$ cat src/rtl/seg_scan_drv.sv
// Four-digit multiplexed 7-segment scan driver with a shadow register and a one-clock anti-ghost gap.
// Optional blink highlight is compiled in only when SEG_SCAN_BLINK_EN is defined.
module seg_scan_drv #(
    parameter int unsigned CLK_IN_FREQ = 27000000,
    parameter int unsigned SCAN_HZ     = 1000,
    parameter int unsigned BLINK_HZ    = 2
) (
    input  logic        clk,
    input  logic        rst_n,
    input  logic [15:0] digits_i,
    input  logic [3:0]  dp_i,
    input  logic [3:0]  blank_i,
    input  logic [3:0]  blink_i,
    input  logic        load_i,
    output logic [3:0]  sel_seg,
    output logic [7:0]  seg_led
);

    localparam int unsigned SCAN_DIV_RAW = CLK_IN_FREQ / SCAN_HZ;
    localparam int unsigned SCAN_DIV     = (SCAN_DIV_RAW > 0) ? SCAN_DIV_RAW : 1;
    localparam int unsigned SCAN_W       = (SCAN_DIV > 1) ? $clog2(SCAN_DIV) : 1;
    localparam logic [SCAN_W-1:0] SCAN_LAST = SCAN_W'(SCAN_DIV - 1);

    localparam logic [1:0] S_OFF  = 2'd0;
    localparam logic [1:0] S_GAP  = 2'd1;
    localparam logic [1:0] S_SHOW = 2'd2;

    logic [SCAN_W-1:0] r_presc;
    logic              w_tick;
    logic [1:0]        r_state;
    logic [1:0]        w_state_nxt;
    logic [1:0]        r_idx;
    logic [1:0]        r_cur;

    logic [15:0]       r_sh_dig;
    logic [3:0]        r_sh_dp;
    logic [3:0]        r_sh_blank;

    logic [7:0]        r_pat;
    logic [7:0]        w_pat_nxt;
    logic [7:0]        w_pat_live;
    logic [3:0]        w_nib;
    logic [3:0]        w_sel_nxt;
    logic [7:0]        w_seg_nxt;
    logic              w_gap_mask;
    logic              w_show_mask;

    function automatic logic [6:0] seg_decode(input logic [3:0] nib);
        logic [6:0] seg;
        case (nib)
            4'd0:    seg = 7'h3F;
            4'd1:    seg = 7'h06;
            4'd2:    seg = 7'h5B;
            4'd3:    seg = 7'h4F;
            4'd4:    seg = 7'h66;
            4'd5:    seg = 7'h6D;
            4'd6:    seg = 7'h7D;
            4'd7:    seg = 7'h07;
            4'd8:    seg = 7'h7F;
            4'd9:    seg = 7'h6F;
            default: seg = 7'h00;
        endcase
        return seg;
    endfunction

    // Scan prescaler: tick on terminal count, then wrap.
    assign w_tick = (r_presc == SCAN_LAST);

    always_ff @(posedge clk or negedge rst_n) begin
        if (!rst_n) begin
            r_presc <= '0;
        end else if (w_tick) begin
            r_presc <= '0;
        end else begin
            r_presc <= r_presc + SCAN_W'(1);
        end
    end

    // r_idx is the next digit to show; r_cur is the digit being shown.
    always_ff @(posedge clk or negedge rst_n) begin
        if (!rst_n) begin
            r_idx <= 2'd0;
            r_cur <= 2'd0;
        end else if (w_tick) begin
            r_cur <= r_idx;
            r_idx <= r_idx + 2'd1;
        end
    end

    always_ff @(posedge clk or negedge rst_n) begin
        if (!rst_n) begin
            r_sh_dig   <= 16'h0000;
            r_sh_dp    <= 4'h0;
            r_sh_blank <= 4'h0;
        end else if (load_i) begin
            r_sh_dig   <= digits_i;
            r_sh_dp    <= dp_i;
            r_sh_blank <= blank_i;
        end
    end

`ifdef SEG_SCAN_BLINK_EN
    localparam int unsigned BLINK_DIV_RAW = CLK_IN_FREQ / (2 * BLINK_HZ);
    localparam int unsigned BLINK_DIV     = (BLINK_DIV_RAW > 0) ? BLINK_DIV_RAW : 1;
    localparam int unsigned BLINK_W       = (BLINK_DIV > 1) ? $clog2(BLINK_DIV) : 1;
    localparam logic [BLINK_W-1:0] BLINK_LAST = BLINK_W'(BLINK_DIV - 1);

    logic [BLINK_W-1:0] r_bcnt;
    logic               r_phase;
    logic [3:0]         r_sh_blink;
    logic               r_blk_sel;

    always_ff @(posedge clk or negedge rst_n) begin
        if (!rst_n) begin
            r_bcnt  <= '0;
            r_phase <= 1'b0;
        end else if (r_bcnt == BLINK_LAST) begin
            r_bcnt  <= '0;
            r_phase <= ~r_phase;
        end else begin
            r_bcnt  <= r_bcnt + BLINK_W'(1);
        end
    end

    always_ff @(posedge clk or negedge rst_n) begin
        if (!rst_n) begin
            r_sh_blink <= 4'h0;
        end else if (load_i) begin
            r_sh_blink <= blink_i;
        end
    end

    always_ff @(posedge clk or negedge rst_n) begin
        if (!rst_n) begin
            r_blk_sel <= 1'b0;
        end else if (!w_tick && (r_state == S_GAP)) begin
            r_blk_sel <= r_sh_blink[r_cur];
        end
    end

    assign w_gap_mask  = r_sh_blink[r_cur] & r_phase;
    assign w_show_mask = r_blk_sel & r_phase;
`else
    logic w_unused_blink;
    assign w_unused_blink = ^blink_i;
    assign w_gap_mask     = 1'b0;
    assign w_show_mask    = 1'b0;
`endif

    always_ff @(posedge clk or negedge rst_n) begin
        if (!rst_n) begin
            r_state <= S_OFF;
        end else begin
            r_state <= w_state_nxt;
        end
    end

    // Any tick opens a gap; the gap always resolves into a held digit.
    always_comb begin
        w_state_nxt = r_state;
        if (w_tick) begin
            w_state_nxt = S_GAP;
        end else if (r_state == S_GAP) begin
            w_state_nxt = S_SHOW;
        end
    end

    always_comb begin
        w_nib = 4'h0;
        case (r_cur)
            2'd0:    w_nib = r_sh_dig[3:0];
            2'd1:    w_nib = r_sh_dig[7:4];
            2'd2:    w_nib = r_sh_dig[11:8];
            default: w_nib = r_sh_dig[15:12];
        endcase
    end

    // Blank overrides both dp and decoded segments.
    assign w_pat_live = r_sh_blank[r_cur] ? 8'h00 : {r_sh_dp[r_cur], seg_decode(w_nib)};

    always_comb begin
        w_sel_nxt = sel_seg;
        w_seg_nxt = seg_led;
        w_pat_nxt = r_pat;
        if (w_tick) begin
            w_sel_nxt = 4'b1111;
            w_seg_nxt = 8'h00;
        end else begin
            case (r_state)
                S_GAP: begin
                    w_sel_nxt = ~(4'b0001 << r_cur);
                    w_pat_nxt = w_pat_live;
                    w_seg_nxt = w_gap_mask ? 8'h00 : w_pat_live;
                end
                S_SHOW: begin
                    w_seg_nxt = w_show_mask ? 8'h00 : r_pat;
                end
                default: begin
                    w_sel_nxt = 4'b1111;
                    w_seg_nxt = 8'h00;
                end
            endcase
        end
    end

    always_ff @(posedge clk or negedge rst_n) begin
        if (!rst_n) begin
            sel_seg <= 4'b1111;
            seg_led <= 8'h00;
            r_pat   <= 8'h00;
        end else begin
            sel_seg <= w_sel_nxt;
            seg_led <= w_seg_nxt;
            r_pat   <= w_pat_nxt;
        end
    end

endmodule

$ cat config.mk
export PLATFORM = asap7
export DESIGN_NAME = seg_scan_drv
export DESIGN_NICKNAME = d
export VERILOG_FILES = /design/src/rtl/seg_scan_drv.sv
export SDC_FILE = /design/constraint.sdc
export NUM_CORES = 1
export LEC_CHECK = 0
export BUFFER_PORTS_ARGS = -buffer_cell BUFx4_ASAP7_75t_R
export CAP_MARGIN = 0
export CORE_ASPECT_RATIO = 0.5
export CORE_MARGIN = 0.75
export CORE_UTILIZATION = 51
export CORNER = TC
export CTS_CLUSTER_SIZE = 25
export DETAILED_ROUTE_END_ITERATION = 6
export PLACE_DENSITY = 0.73
export SLEW_MARGIN = 0
export SYNTH_ARGS = -nofsm -noshare
export SYNTH_HDL_FRONTEND = slang
export SYNTH_SLANG_ARGS = --single-unit
$ cat constraint.sdc
# times in ps, capacitances in fF
create_clock -name clk -period 620 [get_ports clk]
set_input_delay 93 -clock clk [delete_from_list [all_inputs] [get_ports clk]]
set_output_delay 93 -clock clk [all_outputs]
set_load 2 [all_outputs]
==> results.txt, run 1 <==
----------------------------------------------------
[Run status]
  Result of the run ... finished, final reports clean

[Timing]
  Final critical-path required period ... 397 ps
  Actual slew at the worst max-slew pin ... 211 ps
  Setup repair after global routing missed its margin ... no
  Total negative setup slack ... 0 ps
  Final Hold Vio Count ... 0
  Max-slew violation count ... 0
  Highest attainable clock frequency ... 2.52 GHz
  Setup skew after layout ... 4.35 ps
  Final setup vio count ... 0
  Worst slew margin relative to its limit ... 0.341
  Ratio of final minimum period to clock period ... 0.640

[Power and ir drop]
  Switching part of the total power ... 0.291
  Reported net switching power ... 61.5 uW
  Leakage power summed over all cells ... 39.0 nW
  Combinational Power Share ... 0.136
  Share of power burned in the clock network ... 0.437
  Internal Dissipation ... about 150 uW
  P per Cell Area ... 3740 mW/mm2
  Peak supply drop ... 1150 uV
  Proportion of power drawn by flip-flops and latches ... 0.426

[GRT]
  GRT Total Usage ... 0.0872
  Via count of the first global-routing pass ... 3089
  Global-route M2 utilization ... 0.186
  M4 usage ... 0.0348
  Largest net degree at the start of global routing ... 66
  Global-route wire length before repair ... 1.38 mm
  Congestion Overflow GR ... 0
  M3 Resource Use GR ... 0.178
  Most congested layer reported by global routing ... M2

[Logic synthesis]
  Share of synthesized registers carrying an async set or reset ... 1.00
  Post-synth cell types ... 27
  Average footprint of a synthesized cell ... 0.158 um2
  Number of synthesis warnings ... 1
  Largest cells by area after synthesis ... DFFASRHQNx1_ASAP7_75t_R 52%, AO21x1_ASAP7_75t_R 4.8%, NOR2x1_ASAP7_75t_R 4.0%
  Sequential area share after synthesis ... 0.518
  Area of the mapped netlist ... 47.5 um2
  Syn Inst Count ... 300
  Number of register bits inferred by synthesis ... 65
  Cell taking the most area after synthesis ... DFFASRHQNx1_ASAP7_75t_R
  Most used DFF post-synth ... DFFASRHQNx1_ASAP7_75t_R
  Portion of synthesized cell area occupied by the leading cell type ... 0.518

[Hold path]
  Path class of the lowest-slack min-delay path ... primary input to async pin

[CTS]
  Largest buffer count on any clock path ... 2
  Setup repair bufs after CTS ... 0
  Clock latency reported for the late side of the worst-skew pair ... 62 ps
  Clock tree from TritonCTS ... built
  Total CTS buffers ... 9
  Gates resized, CTS repair ... 0
  Clock sinks ... 65
  CTS Hold Buffers Added ... 0
  Library cell used as clock root buffer ... BUFx4_ASAP7_75t_R
  Clock-pin slew of the registers on the worst-case setup and hold paths ... about 21 ps
  H-Tree Depth ... 3

[Placement]
  Port Buffers ... 38
  RD Place Congestion ... 0.539
  HPWL after DPL ... 586 um
  Post-place instance area ... 54.8 um2

[Route]
  Post-route DRC violation count ... 0
  Router iterations before antenna repair ... 4
  Vias post-DR ... 3119
  Initial detailed-routing violation count ... 98
  Number of nets with antenna violations after detailed routing ... 0
  Routed length per placed instance ... 1.79 um
  Routed vias/inst ... 6.85
  Routed wire length ... 815 um

[Floorplanning]
  Die outline height ... 8.33 um
  Initial core utilization ... 0.518
  Full die area ... 126 um2
  Rows ... 25
  Core region area ... 91.9 um2
  Die width ... 15.2 um
  Num ports ... 43

[Critical path]
  Slowest stage delay, CP ... 112 ps
  Number of buffer and inverter stages on the critical path ... 1
  Top cell family by delay on the critical path ... compound AO/OA/AOI/OAI gates
  Required time reported for the critical path endpoint ... roughly 660 ps
  Cell Chain, Critical Path ... INVx1 -> OA211x2 -> OR2x2 -> AOI211x1 -> AO32x1
  Type of element launching the critical path ... flop
  Critical Path End Type ... flop
  Worst Setup Path Type ... flop to flop
  CP max stage cell ... DFFASRHQNx1_ASAP7_75t_R
  Largest fanout of any net on the critical path ... 14
  Arrival time reported for the critical path endpoint ... approximately 440 ps

[Flow run]
  Max-cap violations ... 0

[Layout]
  Commonest cells after routing, fill and taps aside ... 65 x DFFASRHQNx1_ASAP7_75t_R, 65 x TIEHIx1_ASAP7_75t_R, 47 x BUFx4_ASAP7_75t_R
  Ratio of cells with drive above 1 in the final layout ... 0.286
  Area growth from synthesis to final layout ... 19.0%
  Post-layout net count ... 432
  Diodes inserted ... 0
  Final non-filler cell area ... 56.6 um2

----------------------------------------------------
## area by class of cell
type | count | area (um2)
Clock buffer | 14 | 1.68
Clock inverter | 1 | 0.0729
Fill cell | 470 | 35.3
Inverter | 41 | 1.79
Multi-Input combinational cell | 180 | 20.1
Sequential cell | 65 | 24.6
Tap cell | 50 | 1.46
Tie cell | 65 | 2.84
Timing Repair Buffer | 39 | 3.97
## final timing paths
path | from | slack [ps] | cells after the start | end
worst max-delay path | r_cur[0] | 223 | 5 | r_pat[3]
worst min-delay path | rst_n | 45 | 1 | r_sh_dp[2]
worst max register to register | r_cur[0] | 223 | 5 | r_pat[3]
worst min register to register | r_pat[7] | 57 | 1 | seg_led[7]
max in group asynchronous | rst_n | 463 | 1 | sel_seg[2]
min in group clk | digits_i[9] | 56 | 2 | r_sh_dig[9]
## cells in the mapped netlist, types with 6 or more instances
library cell / n
OR3x1_ASAP7_75t_R: 8
DFFASRHQNx1_ASAP7_75t_R: 65
AO211x2_ASAP7_75t_R: 8
AO32x1_ASAP7_75t_R: 7
INVx1_ASAP7_75t_R: 41
OR5x1_ASAP7_75t_R: 6
OA21x2_ASAP7_75t_R: 7
AO22x1_ASAP7_75t_R: 10
NOR2x1_ASAP7_75t_R: 22
NAND2x1_ASAP7_75t_R: 12
OA211x2_ASAP7_75t_R: 10
AO21x1_ASAP7_75t_R: 26
XNOR2x2_ASAP7_75t_R: 6
BUFx2_ASAP7_75t_R: 12
OR4x1_ASAP7_75t_R: 6
AOI211x1_ASAP7_75t_R: 7
AND2x2_ASAP7_75t_R: 21
OAI21x1_ASAP7_75t_R: 9
## cells by family (layout without fill, tap and decap cells)
kind of cell,after synthesis,in the layout,share of synthesized area
other cells,1,65,0.000920
flops,65,65,0.518
compound gates,88,88,0.233
simple gates,82,82,0.156
buf+inv,54,95,0.0580
xor+xnor,10,10,0.0337
## layer usage
metal	wire, um	vias to the layer above	part of all wire
M5	31	0	0.038
M7	0	-	0
M6	0	0	0
M2	306	1785	0.38
M3	421	125	0.52
M1	-	1168	-
M4	55	41	0.067
## metrics by stage
stage | std cells | utilization | setup WS [ps] | hold WS (ps) | power [mW]
after global routing | 455 | 0.616 | 203 | 51.6 | 0.219
after detailed placement | 440 | 0.597 | 226 | 60.9 | 0.121
after CTS | 455 | 0.616 | 225 | 55.1 | 0.212
after floorplan | 364 | - | 301 | 57.9 | 0.112
final | 455 | 0.616 | 223 | 45.2 | 0.212
after global placement | 440 | 0.597 | 232 | 59.9 | 0.121
## registers in the layout, summed over array words and instances, names as in the netlist
register,flops
sel_seg,4
r_idx,2
r_pat,8
r_state,2
r_sh_dig,16
seg_led,8
r_sh_blank,4
r_presc,15
r_sh_dp,4
r_cur,2
## power groups by stage
stage | Sequential [mW] | Clock [mW] | Combinational (mW)
CTS | 0.0902 | 0.0934 | 0.0287
detailed placement | 0.0926 | 0 | 0.0286
floorplan | 0.0921 | 0 | 0.0202
global placement | 0.0925 | 0 | 0.0281
global route | 0.0903 | 0.0984 | 0.0307
finish | 0.0902 | 0.0924 | 0.0289
No activity file was read; power rests on OpenSTA's default activity.
==> run 2: changes to the inputs <==
--- a/config.mk
+++ b/config.mk
@@ -5,6 +5,7 @@
 export SDC_FILE = /design/constraint.sdc
 export NUM_CORES = 1
 export LEC_CHECK = 0
+export ABC_AREA = 1
 export BUFFER_PORTS_ARGS = -buffer_cell BUFx4_ASAP7_75t_R
 export CAP_MARGIN = 0
 export CORE_ASPECT_RATIO = 0.5
==> constraint.sdc (replaced) <==
# times in ps, capacitances in fF
create_clock -name clk -period 400 [get_ports clk]
set_input_delay 60 -clock clk [delete_from_list [all_inputs] [get_ports clk]]
set_output_delay 60 -clock clk [all_outputs]
set_load 2 [all_outputs]
==> results.txt, run 2 <==
----------------------------------------------------
[Run status]
  Result of the run ... finished, final reports clean

[Logic synthesis]
  Area of the mapped netlist ... a little over 50 um2
  Most frequently used cell type in the post-synthesis netlist ... DFFASRHQNx1_ASAP7_75t_R
  Number of synthesis warnings ... 1
  Average footprint of a synthesized cell ... between 0.1 and 0.15 um2
  Most instantiated cells after synthesis ... 65 x DFFASRHQNx1_ASAP7_75t_R, 53 x NOR2x1_ASAP7_75t_R, 52 x INVx1_ASAP7_75t_R
  Largest cells by area after synthesis ... DFFASRHQNx1_ASAP7_75t_R 49%, NOR2x1_ASAP7_75t_R 9.2%, NAND2x1_ASAP7_75t_R 6.4%
  Share of synthesized registers carrying an async set or reset ... 1.00
  Syn Inst Count ... 352
  Most used DFF post-synth ... DFFASRHQNx1_ASAP7_75t_R
  Post-synth cell types ... 28
  Cell taking the most area after synthesis ... DFFASRHQNx1_ASAP7_75t_R
  Number of register bits inferred by synthesis ... 65
  Sequential area share after synthesis ... 0.489
  Portion of synthesized cell area occupied by the leading cell type ... 0.489

[Layout]
  Commonest cells after routing, fill and taps aside ... 65 x DFFASRHQNx1_ASAP7_75t_R, 65 x TIEHIx1_ASAP7_75t_R, 53 x NOR2x1_ASAP7_75t_R
  Filler cells ... 518
  Area growth from synthesis to final layout ... 19.3%
  Diodes inserted ... 0
  Post-layout net count ... 491
  Area used by sequential logic in the layout ... 24.6 um2
  Total area of multi-input combinational cells ... 22.6 um2
  Most flops, register ... r_sh_dig
  Ratio of cells with drive above 1 in the final layout ... 0.198
  Number of flip-flops in the largest register ... 16
  Largest regs ... r_sh_dig x16, r_presc x15

[Timing]
  Final setup vio count ... 0
  Hold_ws ... 19.9 ps
  Actual slew at the worst max-slew pin ... 180 ps
  Ratio of final minimum period to clock period ... 0.818
  Max-slew violation count ... 0
  Final Hold Vio Count ... 0
  Final critical-path required period ... approximately 330 ps
  Setup skew after layout ... 3.75 ps
  Worst slew margin relative to its limit ... 0.438
  Setup repair after global routing missed its margin ... no
  Total negative setup slack ... 0 ps
  Highest attainable clock frequency ... between 3 and 4 GHz

[Critical path]
  Number of buffer and inverter stages on the critical path ... 1
  Type of element launching the critical path ... flop
  Slowest stage delay, CP ... 100 ps
  Launch point of the worst reg-to-reg path ... r_cur[0]
  Worst Setup Path Type ... flop to flop
  Cell Chain, Critical Path ... INVx1 -> NAND2x1 -> OAI21x1 -> OAI21x1 -> NOR2x1 -> NAND2x1 -> AOI21x1 -> OAI21x1
  Endpoint of the worst-slack reg-to-reg timing path ... r_pat[6]
  Critical Path End Type ... flop
  CP max stage cell ... DFFASRHQNx1_ASAP7_75t_R
  Worst Reg-to-Reg Cells ... 8
  Top cell family by delay on the critical path ... flip-flops
  Required time reported for the critical path endpoint ... 442 ps
  Capture point of the critical path ... r_pat[6]
  Critical Path Source ... r_cur[0]
  Largest fanout of any net on the critical path ... 9
  Cell depth of the worst setup path ... 8
  Arrival time reported for the critical path endpoint ... 369 ps
  Most used cell, CP ... OAI21x1_ASAP7_75t_R
  Register-to-register setup slack ... 73 ps

[GRT]
  Largest net degree at the start of global routing ... 66
  Global-route wire length before repair ... 1.42 mm
  Congestion Overflow GR ... 0
  Via count of the first global-routing pass ... 3176
  GRT Total Usage ... 0.0858

[Route]
  Post-route DRC violation count ... 0
  Router iterations before antenna repair ... 4
  Routed wire length ... about 800 um
  Initial detailed-routing violation count ... 76
  Routed length per placed instance ... 1.59 um
  Vias post-DR ... 3200
  Routed vias/inst ... 6.21
  Number of nets with antenna violations after detailed routing ... 0

[Floorplanning]
  Initial core utilization ... 0.532
  Full die area ... 133 um2
  Core region area ... roughly 95 um2
  Die outline height ... 8.53 um
  Die width ... around 16 um
  Rows ... 25
  Num ports ... 43

[CTS]
  Clock latency reported for the late side of the worst-skew pair ... 62 ps
  Largest buffer count on any clock path ... 2
  Setup repair bufs after CTS ... 0
  Clock-pin slew of the registers on the worst-case setup and hold paths ... 20 ps
  CTS Hold Buffers Added ... 0
  Gates resized, CTS repair ... 0
  Total CTS buffers ... 9
  Clock sinks ... 65
  H-Tree Depth ... 3
  Clock tree from TritonCTS ... built
  Library cell used as clock root buffer ... BUFx4_ASAP7_75t_R

[Placement]
  HPWL after DPL ... 623 um
  RD Place Congestion ... 0.557
  Port Buffers ... 38

[Power and ir drop]
  Leakage power summed over all cells ... roughly 44 nW
  P per Cell Area ... 5690 mW/mm2
  Peak supply drop ... 2250 uV

[Flow run]
  Max-cap violations ... 0

[Hold path]
  Path class of the lowest-slack min-delay path ... primary input to async pin

----------------------------------------------------
-- run 2: cell count changes after synthesis, moves of 11 or more --
cell,previous run,this run
INVx1_ASAP7_75t_R,41,52
NOR2x1_ASAP7_75t_R,22,53
OAI21x1_ASAP7_75t_R,9,25
AOI21x1_ASAP7_75t_R,1,18
NAND2x1_ASAP7_75t_R,12,37
-- run 2: logic make-up after synthesis --
| logic type | share of synthesized area |
|---|---|
| buf+inv | 0.0616 |
| xor+xnor | 0.0223 |
| simple gates | 0.244 |
| other cells | 0.000868 |
| flops | 0.489 |
| compound gates | 0.183 |
-- run 2: routing by layer --
metal	vias to the layer above	GRT usage	wire (um)
M7	-	0	0
M6	0	0	0
M5	0	0.0283	26
M4	32	0.0301	65
M3	160	0.176	406
M2	1743	0.184	321
M1	1265	-	-
-- run 2: where the power goes --
| group | internal, mW | total, mW | switching, mW |
|---|---|---|---|
| Combinational | 0.0177 | 0.0436 | 0.0258 |
| Clock | 0.0929 | 0.158 | 0.0651 |
| Sequential | 0.134 | 0.140 | 0.00616 |
-- run 2: final cells by class --
cell class | count | share of cell area
sequential | 65 | 0.410
multi-input combinational | 224 | 0.376
timing repair buffer | 41 | 0.0689
tie | 65 | 0.0473
inverter | 54 | 0.0400
clock buffer | 16 | 0.0337
tap | 50 | 0.0242
-- run 2: worst min-delay path by stage --
stage / from / endpoint / slack [ps]
floorplan: rst_n / sel_seg[0] / 33
global placement: r_presc[0] / r_presc[0] / 56
detailed placement: r_presc[0] / r_presc[0] / 57
CTS: digits_i[8] / r_sh_dig[8] / 21
global route: digits_i[11] / r_sh_dig[11] / 18
finish: rst_n / r_presc[2] / 20
-- run 2: per-stage QoR --
step / setup WS (ps) / utilization / instance area, um2 / power (mW) / cells
6_report: 72.7 / 0.634 / 60.1 / 0.342 / 515
5_1_grt: 56.2 / 0.634 / 60.1 / 0.353 / 515
4_1_cts: 72.7 / 0.634 / 60.1 / 0.343 / 515
3_5_place_dp: 72.2 / 0.613 / 58.1 / 0.188 / 499
3_3_place_gp: 78.9 / 0.613 / 58.1 / 0.187 / 499
2_1_floorplan: 116 / - / 53.2 / 0.174 / 416
==> run 3: changes to the inputs <==
--- a/config.mk
+++ b/config.mk
@@ -5,7 +5,7 @@
 export SDC_FILE = /design/constraint.sdc
 export NUM_CORES = 1
 export LEC_CHECK = 0
-export ABC_AREA = 1
+export ABC_AREA = 0
 export BUFFER_PORTS_ARGS = -buffer_cell BUFx4_ASAP7_75t_R
 export CAP_MARGIN = 0
 export CORE_ASPECT_RATIO = 0.5
==> constraint.sdc (replaced) <==
# times in ps, capacitances in fF
create_clock -name clk -period 320 [get_ports clk]
set_input_delay 48 -clock clk [delete_from_list [all_inputs] [get_ports clk]]
set_output_delay 48 -clock clk [all_outputs]
set_load 2 [all_outputs]
==> results.txt, run 3 (synthesis gave the netlist of run 1 again) <==
----------------------------------------------------
[Run status]
  Result of the run ... finished, final reports clean

[CTS]
  Gates resized, CTS repair ... 0
  Largest buffer count on any clock path ... 2
  Setup repair bufs after CTS ... 0
  Clock sinks ... 65
  Library cell used as clock root buffer ... BUFx4_ASAP7_75t_R
  Clock-pin slew of the registers on the worst-case setup and hold paths ... 21 ps
  Clock latency reported for the late side of the worst-skew pair ... 61 ps
  Total CTS buffers ... 9
  CTS Hold Buffers Added ... 0
  Clock tree from TritonCTS ... built
  H-Tree Depth ... 3

[Layout]
  Diodes inserted ... 0
  Largest regs ... r_sh_dig x16, r_presc x15
  Number of flip-flops in the largest register ... 16
  Ratio of cells with drive above 1 in the final layout ... 0.313
  Most flops, register ... r_sh_dig
  Total area of multi-input combinational cells ... slightly above 20 um2
  Area growth from synthesis to final layout ... 22.8%
  Post-layout net count ... 448
  Area used by sequential logic in the layout ... between 20 and 25 um2
  Filler cells ... between 400 and 500
  Final non-filler cell area ... 58.4 um2
  Commonest cells after routing, fill and taps aside ... 65 x DFFASRHQNx1_ASAP7_75t_R, 65 x TIEHIx1_ASAP7_75t_R, 47 x BUFx4_ASAP7_75t_R

[Route]
  Number of nets with antenna violations after detailed routing ... 0
  Routed vias/inst ... 6.71
  Router iterations before antenna repair ... 4
  Routed length per placed instance ... 1.72 um
  Initial detailed-routing violation count ... ~120
  Post-route DRC violation count ... 0
  Vias post-DR ... around 3200
  Routed wire length ... 814 um

[Placement]
  Post-place instance area ... 56.2 um2
  Port Buffers ... 38
  RD Place Congestion ... 0.539
  HPWL after DPL ... 607 um

[GRT]
  Via count of the first global-routing pass ... ~3100
  Congestion Overflow GR ... 0
  GRT Total Usage ... 0.0872
  Global-route wire length before repair ... between 1 and 1.5 mm
  Largest net degree at the start of global routing ... 61

[Power and ir drop]
  Leakage power summed over all cells ... 42.7 nW
  P per Cell Area ... 7340 mW/mm2
  Peak supply drop ... 2680 uV
  Pwr Total ... 429 uW

[Critical path]
  Capture point of the critical path ... r_presc[13]
  Worst Reg-to-Reg Cells ... 5
  Critical Path End Type ... flop
  Required time reported for the critical path endpoint ... 364 ps
  Endpoint of the worst-slack reg-to-reg timing path ... r_presc[13]
  Largest fanout of any net on the critical path ... 4
  Arrival time reported for the critical path endpoint ... roughly 350 ps
  Type of element launching the critical path ... flop
  Launch point of the worst reg-to-reg path ... r_presc[2]
  Critical Path Source ... r_presc[2]
  Register-to-register setup slack ... 12 ps
  Worst Setup Path Type ... flop to flop

[Timing]
  Actual slew at the worst max-slew pin ... 146 ps
  Setup skew after layout ... 3.65 ps
  Final setup vio count ... 0
  Total negative setup slack ... 0 ps
  Final critical-path required period ... 308 ps
  Highest attainable clock frequency ... about 3.2 GHz
  Final Hold Vio Count ... 0
  Worst slew margin relative to its limit ... 0.543
  Ratio of final minimum period to clock period ... 0.964
  Max-slew violation count ... 0
  Setup repair after global routing missed its margin ... no

[Flow run]
  Max-cap violations ... 0

[Floorplanning]
  Die outline height ... between 8 and 9 um
  Num ports ... 43
  Core region area ... 91.9 um2
  Die width ... 15.2 um
  Initial core utilization ... 0.518
  Rows ... 25
  Full die area ... 126 um2

[Hold path]
  Path class of the lowest-slack min-delay path ... primary input to async pin

----------------------------------------------------
[run 3: cell count changes in the layout (fill, tap and decap cells not counted), moves of 8 or more]
cell,delta
NOR2x1_ASAP7_75t_R,-31
AOI21x1_ASAP7_75t_R,-17
AND2x2_ASAP7_75t_R,+10
AO22x1_ASAP7_75t_R,+10
AO211x2_ASAP7_75t_R,+8
NAND2x1_ASAP7_75t_R,-25
BUFx3_ASAP7_75t_R,+12
AND3x1_ASAP7_75t_R,-8
OAI21x1_ASAP7_75t_R,-16
OA211x2_ASAP7_75t_R,+10
INVx1_ASAP7_75t_R,-11
AOI211x1_ASAP7_75t_R,+8
[run 3: metal layers]
layer,part of all wire,wire [um],up-vias,global-route usage
M7,0,0,-,0
M6,0,0,0,0
M5,0.043,35,0,0.0246
M4,0.071,58,40,0.0424
M3,0.50,403,131,0.174
M2,0.39,317,1792,0.186
M1,-,-,1204,-
[run 3: area by class of cell]
type / count / area share
Clock buffer: 16 / 0.0347
Inverter: 41 / 0.0307
Multi-Input combinational cell: 181 / 0.347
Sequential cell: 65 / 0.422
Tap cell: 50 / 0.0250
Tie cell: 65 / 0.0487
Timing Repair Buffer: 54 / 0.0914
[run 3: power by group]
group | switching [mW] | total (mW) | internal, mW
Clock | 0.0812 | 0.197 | 0.116
Combinational | 0.0304 | 0.0566 | 0.0261
Sequential | 0.00677 | 0.175 | 0.168
[run 3: through the flow]
step,setup slack (ps),std cells,util,hold slack (ps)
floorplan,1.45,364,-,21.3
global placement,16.1,455,0.612,59.4
detailed placement,6.58,455,0.612,60.5
CTS,3.79,471,0.634,9.90
global route,2.96,472,0.636,6.17
finish,11.6,472,0.636,8.87
[run 3: worst min path at each step]
stage | from | end
2_1_floorplan | rst_n | sel_seg[0]
3_3_place_gp | r_state[1] | r_state[0]
3_5_place_dp | r_pat[7] | r_pat[7]
4_1_cts | digits_i[7] | r_sh_dig[7]
5_1_grt | blank_i[0] | r_sh_blank[0]
6_report | rst_n | r_sh_dp[2]
[run 3: worst max-delay path: stages, from the launching register on]
cell and delay [ps]:
DFFASRHQNx1_ASAP7_75t_R 74, OR5x1_ASAP7_75t_R 55, OR5x1_ASAP7_75t_R 60, OR3x1_ASAP7_75t_R 45, XOR2x2_ASAP7_75t_R 39, AND2x2_ASAP7_75t_R 19
